**config.mk**
```make
export PLATFORM = ihp-sg13g2
export DESIGN_NAME = systolic_feeder
export DESIGN_NICKNAME = d
export VERILOG_FILES = /design/src/rtl/kalman_pkg.sv /design/src/rtl/feeder_buffer.sv /design/src/rtl/systolic_feeder.sv
export SDC_FILE = /design/constraint.sdc
export NUM_CORES = 2
export LEC_CHECK = 0
export ABC_AREA = 1
export BUFFER_PORTS_ARGS = -buffer_cell sg13g2_buf_1
export CAP_MARGIN = 20
export CORE_ASPECT_RATIO = 0.9
export CORE_MARGIN = 18
export CORE_UTILIZATION = 60
export DETAILED_ROUTE_END_ITERATION = 6
export PLACE_DENSITY = 0.81
export REMOVE_ABC_BUFFERS = 1
export SYNTH_ARGS = -nofsm -noshare
export SYNTH_HDL_FRONTEND = slang
export SYNTH_HIERARCHICAL = 1
export SYNTH_SLANG_ARGS = --single-unit
```
**constraint.sdc**
```tcl
create_clock -name clk -period 2.1 [get_ports clk]
set_clock_uncertainty 0.15 [all_clocks]
set_input_delay 0.105 -clock clk [delete_from_list [all_inputs] [get_ports clk]]
set_output_delay 0.105 -clock clk [all_outputs]
set_load 0.02 [all_outputs]
```
**src/rtl/kalman_pkg.sv**
```systemverilog
// rtl/kalman_pkg.sv - shared types and helpers for the feeder and the PE array
package kalman_pkg;

  localparam int DWIDTH_DEFAULT = 64;

  typedef enum logic [2:0] {
    ST_IDLE  = 3'd0,
    ST_LOAD  = 3'd1,
    ST_ARMED = 3'd2,
    ST_FEED  = 3'd3,
    ST_DRAIN = 3'd4,
    ST_DONE  = 3'd5
  } feeder_state_t;

  // Bit offset of lane `lane` inside a packed vector of `width`-bit lanes.
  function automatic int lane_lsb(input int lane, input int width);
    return lane * width;
  endfunction

endpackage

```
**src/rtl/feeder_buffer.sv**
```systemverilog
// rtl/feeder_buffer.sv - K x N operand store, whole-vector write, per-lane slot read
module feeder_buffer
  import kalman_pkg::*;
#(
  parameter int DWIDTH = DWIDTH_DEFAULT,
  parameter int N      = 4,
  parameter int K      = 4
) (
  input  logic                         clk,
  input  logic                         we,
  input  logic [((K > 1) ? $clog2(K) : 1)-1:0]   waddr,
  input  logic [N*DWIDTH-1:0]          wdata,
  input  logic [N*((K > 1) ? $clog2(K) : 1)-1:0] raddr,
  output logic [N*DWIDTH-1:0]          rdata
);

  localparam int AW = (K > 1) ? $clog2(K) : 1;

  logic [N*DWIDTH-1:0] mem [K];

  always_ff @(posedge clk) begin
    if (we) mem[waddr] <= wdata;
  end

  // Lane i only ever reads its own column of the selected slot.
  always_comb begin
    rdata = '0;
    for (int i = 0; i < N; i++) begin
      rdata[lane_lsb(i, DWIDTH) +: DWIDTH] =
        mem[raddr[i*AW +: AW]][lane_lsb(i, DWIDTH) +: DWIDTH];
    end
  end

endmodule

```
**src/rtl/systolic_feeder.sv**
```systemverilog
// rtl/systolic_feeder.sv - loads A/B operand matrices and feeds them skewed into an N x N array
module systolic_feeder
  import kalman_pkg::*;
#(
  parameter int DWIDTH  = DWIDTH_DEFAULT,
  parameter int N       = 4,
  parameter int K       = 4,
  parameter int TIMEOUT = 64
) (
  input  logic                clk,
  input  logic                rst,
  input  logic                ld_valid,
  output logic                ld_ready,
  input  logic [N*DWIDTH-1:0] ld_data,
  input  logic                start,
  output logic [N*DWIDTH-1:0] a_out,
  output logic [N*DWIDTH-1:0] b_out,
  output logic [N-1:0]        a_en,
  output logic [N-1:0]        b_en,
  input  logic                pe_done,
  output logic                busy,
  output logic                done,
  output logic                timeout_err
);

  localparam int AW  = (K > 1) ? $clog2(K) : 1;
  localparam int CW  = $clog2(2*K + 1);
  localparam int TW  = $clog2(K + N);
  localparam int DCW = $clog2(TIMEOUT + 1);

  feeder_state_t       state;
  logic [CW-1:0]       beat_cnt;
  logic [TW-1:0]       t_cnt;
  logic [DCW-1:0]      drain_cnt;
  logic                accept;
  logic                a_we;
  logic                b_we;
  logic [AW-1:0]       a_waddr;
  logic [AW-1:0]       b_waddr;
  logic [N*AW-1:0]     raddr;
  logic [N-1:0]        lane_live;
  logic [N*DWIDTH-1:0] a_rd;
  logic [N*DWIDTH-1:0] b_rd;

  assign accept  = ld_valid & ld_ready;
  assign a_we    = accept && (beat_cnt < CW'(K));
  assign b_we    = accept && (beat_cnt >= CW'(K));
  assign a_waddr = AW'(beat_cnt);
  assign b_waddr = AW'(beat_cnt - CW'(K));

  feeder_buffer #(.DWIDTH(DWIDTH), .N(N), .K(K)) u_a_buf (
    .clk(clk), .we(a_we), .waddr(a_waddr), .wdata(ld_data), .raddr(raddr), .rdata(a_rd)
  );

  feeder_buffer #(.DWIDTH(DWIDTH), .N(N), .K(K)) u_b_buf (
    .clk(clk), .we(b_we), .waddr(b_waddr), .wdata(ld_data), .raddr(raddr), .rdata(b_rd)
  );

  // Lane i lags lane 0 by i cycles: at step t it carries vector t-i.
  always_comb begin
    raddr     = '0;
    lane_live = '0;
    for (int i = 0; i < N; i++) begin
      if (int'(t_cnt) >= i && int'(t_cnt) < i + K) begin
        lane_live[i]       = 1'b1;
        raddr[i*AW +: AW]  = AW'(int'(t_cnt) - i);
      end
    end
  end

  always_ff @(posedge clk) begin
    if (rst) begin
      state       <= ST_IDLE;
      beat_cnt    <= '0;
      t_cnt       <= '0;
      drain_cnt   <= '0;
      ld_ready    <= 1'b1;
      busy        <= 1'b0;
      done        <= 1'b0;
      timeout_err <= 1'b0;
      a_out       <= '0;
      b_out       <= '0;
      a_en        <= '0;
      b_en        <= '0;
    end else begin
      done  <= 1'b0;
      a_en  <= '0;
      b_en  <= '0;
      a_out <= '0;
      b_out <= '0;
      if (accept) beat_cnt <= beat_cnt + CW'(1);
      case (state)
        ST_IDLE: begin
          if (accept) begin
            state <= ST_LOAD;
            busy  <= 1'b1;
          end
        end
        ST_LOAD: begin
          if (accept && beat_cnt == CW'(2*K - 1)) begin
            state    <= ST_ARMED;
            ld_ready <= 1'b0;
          end
        end
        ST_ARMED: begin
          if (start) begin
            state       <= ST_FEED;
            t_cnt       <= '0;
            timeout_err <= 1'b0;
          end
        end
        ST_FEED: begin
          for (int i = 0; i < N; i++) begin
            if (lane_live[i]) begin
              a_en[i] <= 1'b1;
              b_en[i] <= 1'b1;
              a_out[lane_lsb(i, DWIDTH) +: DWIDTH] <= a_rd[lane_lsb(i, DWIDTH) +: DWIDTH];
              b_out[lane_lsb(i, DWIDTH) +: DWIDTH] <= b_rd[lane_lsb(i, DWIDTH) +: DWIDTH];
            end
          end
          if (t_cnt == TW'(K + N - 2)) begin
            state     <= ST_DRAIN;
            drain_cnt <= '0;
          end else begin
            t_cnt <= t_cnt + TW'(1);
          end
        end
        ST_DRAIN: begin
          if (pe_done) begin
            state <= ST_DONE;
            done  <= 1'b1;
          end else if (drain_cnt == DCW'(TIMEOUT - 1)) begin
            state       <= ST_DONE;
            done        <= 1'b1;
            timeout_err <= 1'b1;
          end else begin
            drain_cnt <= drain_cnt + DCW'(1);
          end
        end
        ST_DONE: begin
          state     <= ST_IDLE;
          busy      <= 1'b0;
          ld_ready  <= 1'b1;
          beat_cnt  <= '0;
          t_cnt     <= '0;
          drain_cnt <= '0;
        end
        default: state <= ST_IDLE;
      endcase
    end
  end

endmodule

```
==> impl_metrics.toml <==
[power_and_ir_drop]
irDropWorstVdd_mv = 26.5
leakagePower_nw = 9420
power_density_nw_per_um2 = 589
p_total_mw = 170

[global_route]
grt_pass1_wl_um = 822000
gr-usage-all-layers = 0.151
grt_overflow = 0
grt_pass1_vias = 109000
grt_start_max_net_pins = 17
antenna_found_initial = 6

[floorplan]
ios = 785
n_tap_cell = 0
core_area_sq_um = 408000
start_util = 0.603
fp-row-count = 160
chipHeight_um = 643
die_x_um = 711
fp.dieArea_sq_um = 457000

[synthesis]
synth.distinct_cells = 29
syn_avg_cell_area_sq_um = 16.3
yosysSeqAreaShare = 0.515
syn_inst = 15100
synth_area_sq_um = 246000
yosysWarnings = 5
ys_ff_latch = 2585

[placed_design]
hpwl_um = 400000
place_ws_ns = -0.0798
port_buffers = 784
gp_congestion = 0.514

[route]
drc = 0
drt-total-wl_um = 552000
vias_per_cell = 5.44
route.vias.total = 109000
drt-initial-drc-count = 7045
drtAntennaViolNets = 0
wl_per_cell_um = 27.5
firstDrtPassIters = 5

[clocking]
htreeDepth = 6
cts_tree = "done"
cts_buffer_depth = 4
root_buffer = "buf_16"
clkSinkCount = 2585
clk_latency_ns = 0.48
clk_pin_slew_worst_paths_ns = 0.02
numCtsBuffers = 405

[timing]
rsz0062_at_grt = "true"
post-route-period-util = 0.989
drv_fanout = 2
layout_setup_ws_ns = 0.0241
min_period_ns = 2.08
setup-violations-final = 0
fmax_mhz = 482
hold_violations = 0
worstMarginPinSlew_ns = 0.390
max_slew_margin = 0.844
final_max_slew_viol_count = 0

[setup_path]
path_buf_inv = 8
crit_type = "primary input to flip-flop"
max_stage_delay_ns = 0.44
critPathMaxFanout = 8
arrival_ns = 2.22
crit_required_ns = 2.25
path_cells = "dlygate4sd3_1 -> dlygate4sd3_1 -> buf_1 -> inv_1 -> nand2_2 -> nor2_2 -> inv_2 -> buf_4 -> buf_4 -> buf_1 -> nor2b_1"
cpMaxStageDelayCell = "dlygate4sd3_1"
start_kind = "primary input"
crit_family = "buffers and inverters"
endpoint_kind = "flip-flop"

[cells_and_area]
register_area_sq_um = 127000
area_growth_pct = 17.6
multi_input_area_sq_um = 95000
fill_cells = 18300
layout_common_cells = "nand2_1 (6213), tiehi (2585), dfrbpq_1 (2584)"
layout-drive-gt1-share = 0.151
final_common_cell = "nand2_1"
nNetsFinal = 20300

[outcome]
violations = "max-fanout violations"
outcome = "finished with violations"

[worst_hold_path]
hold_class = "flip-flop to flip-flop"

[run]
drv_cap = 0
metrics by stage:
step	util	setup TNS [ns]	hold slack, ns	std cells	instance area [sq um]
6_report	0.709	0	0.135	20100	289000
5_1_grt	0.709	-0.0300	0.0119	20100	289000
4_1_cts	0.709	0	0.0000324	20100	289000
3_5_place_dp	0.644	-0.862	0.128	19200	263000
3_3_place_gp	0.644	-0.0669	0.125	19200	263000
2_1_floorplan	-	-	0.00490	16600	241000
Yosys cell counts (all sizes together):
| cell | number | area (sq um) |
|---|---|---|
| buf | 1018 | 24000 |
| nor2b | 1537 | 13900 |
| or2 | 1 | 9.07 |
| nand2 | 8220 | 66900 |
| nor2 | 556 | 4080 |
| nor3 | 17 | 198 |
| nand2b | 3 | 27.2 |
| and2 | 2 | 18.1 |
| nand3 | 1041 | 9440 |
| nand3b | 1 | 12.7 |
| xnor2 | 1 | 14.5 |
| o21ai | 4 | 36.3 |
| inv | 54 | 361 |
| nor4 | 2 | 21.8 |
| nand4 | 5 | 54.4 |
| dfrbpq | 2585 | 127000 |
| tiehi | 3 | 21.8 |
| a21oi | 15 | 147 |
per-layer routing:
| metal | track usage | up-vias | routed length (um) |
|---|---|---|---|
| Metal2 | 0.364 | 49900 | 281000 |
| Metal1 | - | 55700 | - |
| Metal3 | 0.242 | 3570 | 242000 |
| Metal5 | 0.000249 | - | 709 |
| Metal4 | 0.00702 | 57 | 28400 |
cell type report:
type	count	area share
clock buffer	418	0.0655
sequential	2585	0.438
timing repair buffer	3041	0.102
tie	2585	0.0649
antenna	2	0.0000376
inverter	54	0.00128
clock inverter	1	0.0000188
multi-input combinational	11400	0.328
worst min-delay path: cells and delay by family (launching register included):
family           cells  cell delay (ns)
AND/OR/NAND/NOR      2             0.07
flip-flops           1             0.18
cell families (layout without fill, tap and decap cells):
family / Yosys count / in the layout / synth area share
AO/OA/AOI/OAI: 19 / 19 / 0.000745
other: 3 / 2587 / 0.0000885
flip-flops: 2585 / 2585 / 0.515
XOR/XNOR: 1 / 1 / 0.0000590
AND/OR/NAND/NOR: 11400 / 11400 / 0.385
buffers and inverters: 1072 / 3514 / 0.0991
sequential cells by signal, indices dropped and copies added, names as in the netlist:
signal       flops
a_out          256
b_en             4
b_out          256
beat_cnt         4
busy             1
done             1
drain_cnt        7
ld_ready         1
state            3
t_cnt            3
timeout_err      1
u_a_buf/mem   1024
u_b_buf/mem   1024
power by group:
part	internal [mW]	total (mW)	switching, mW
Combinational	18.4	40.4	22.0
Clock	29.0	44.3	15.3
Sequential	81.3	85.7	4.36
Total	129	170	41.7
worst paths after layout:
| kind | from | end | slack (ns) | cells past startpoint |
|---|---|---|---|---|
| setup / recovery | rst | a_out[40]$_SDFF_PP0_ | 0.02 | 11 |
| hold / removal | u_b_buf/mem[0][0]$_DFFE_PP_ | u_b_buf/mem[0][0]$_DFFE_PP_ | 0.13 | 2 |
| setup reg to reg | t_cnt[2]$_SDFFE_PP0P_ | a_out[144]$_SDFF_PP0_ | 0.12 | 15 |
| hold reg to reg | u_b_buf/mem[0][0]$_DFFE_PP_ | u_b_buf/mem[0][0]$_DFFE_PP_ | 0.13 | 2 |
what timing repair did:
item                       in CTS  in global routing
resized for setup               1                 39
pin swaps                       1                  0
hold buffers                  462                  0
setup endpoints to repair      24                178
hold endpoints to repair     2071                  0
cloned                          0                  0
setup buffers                   3                  0
Power figures use the tool's default switching activity.
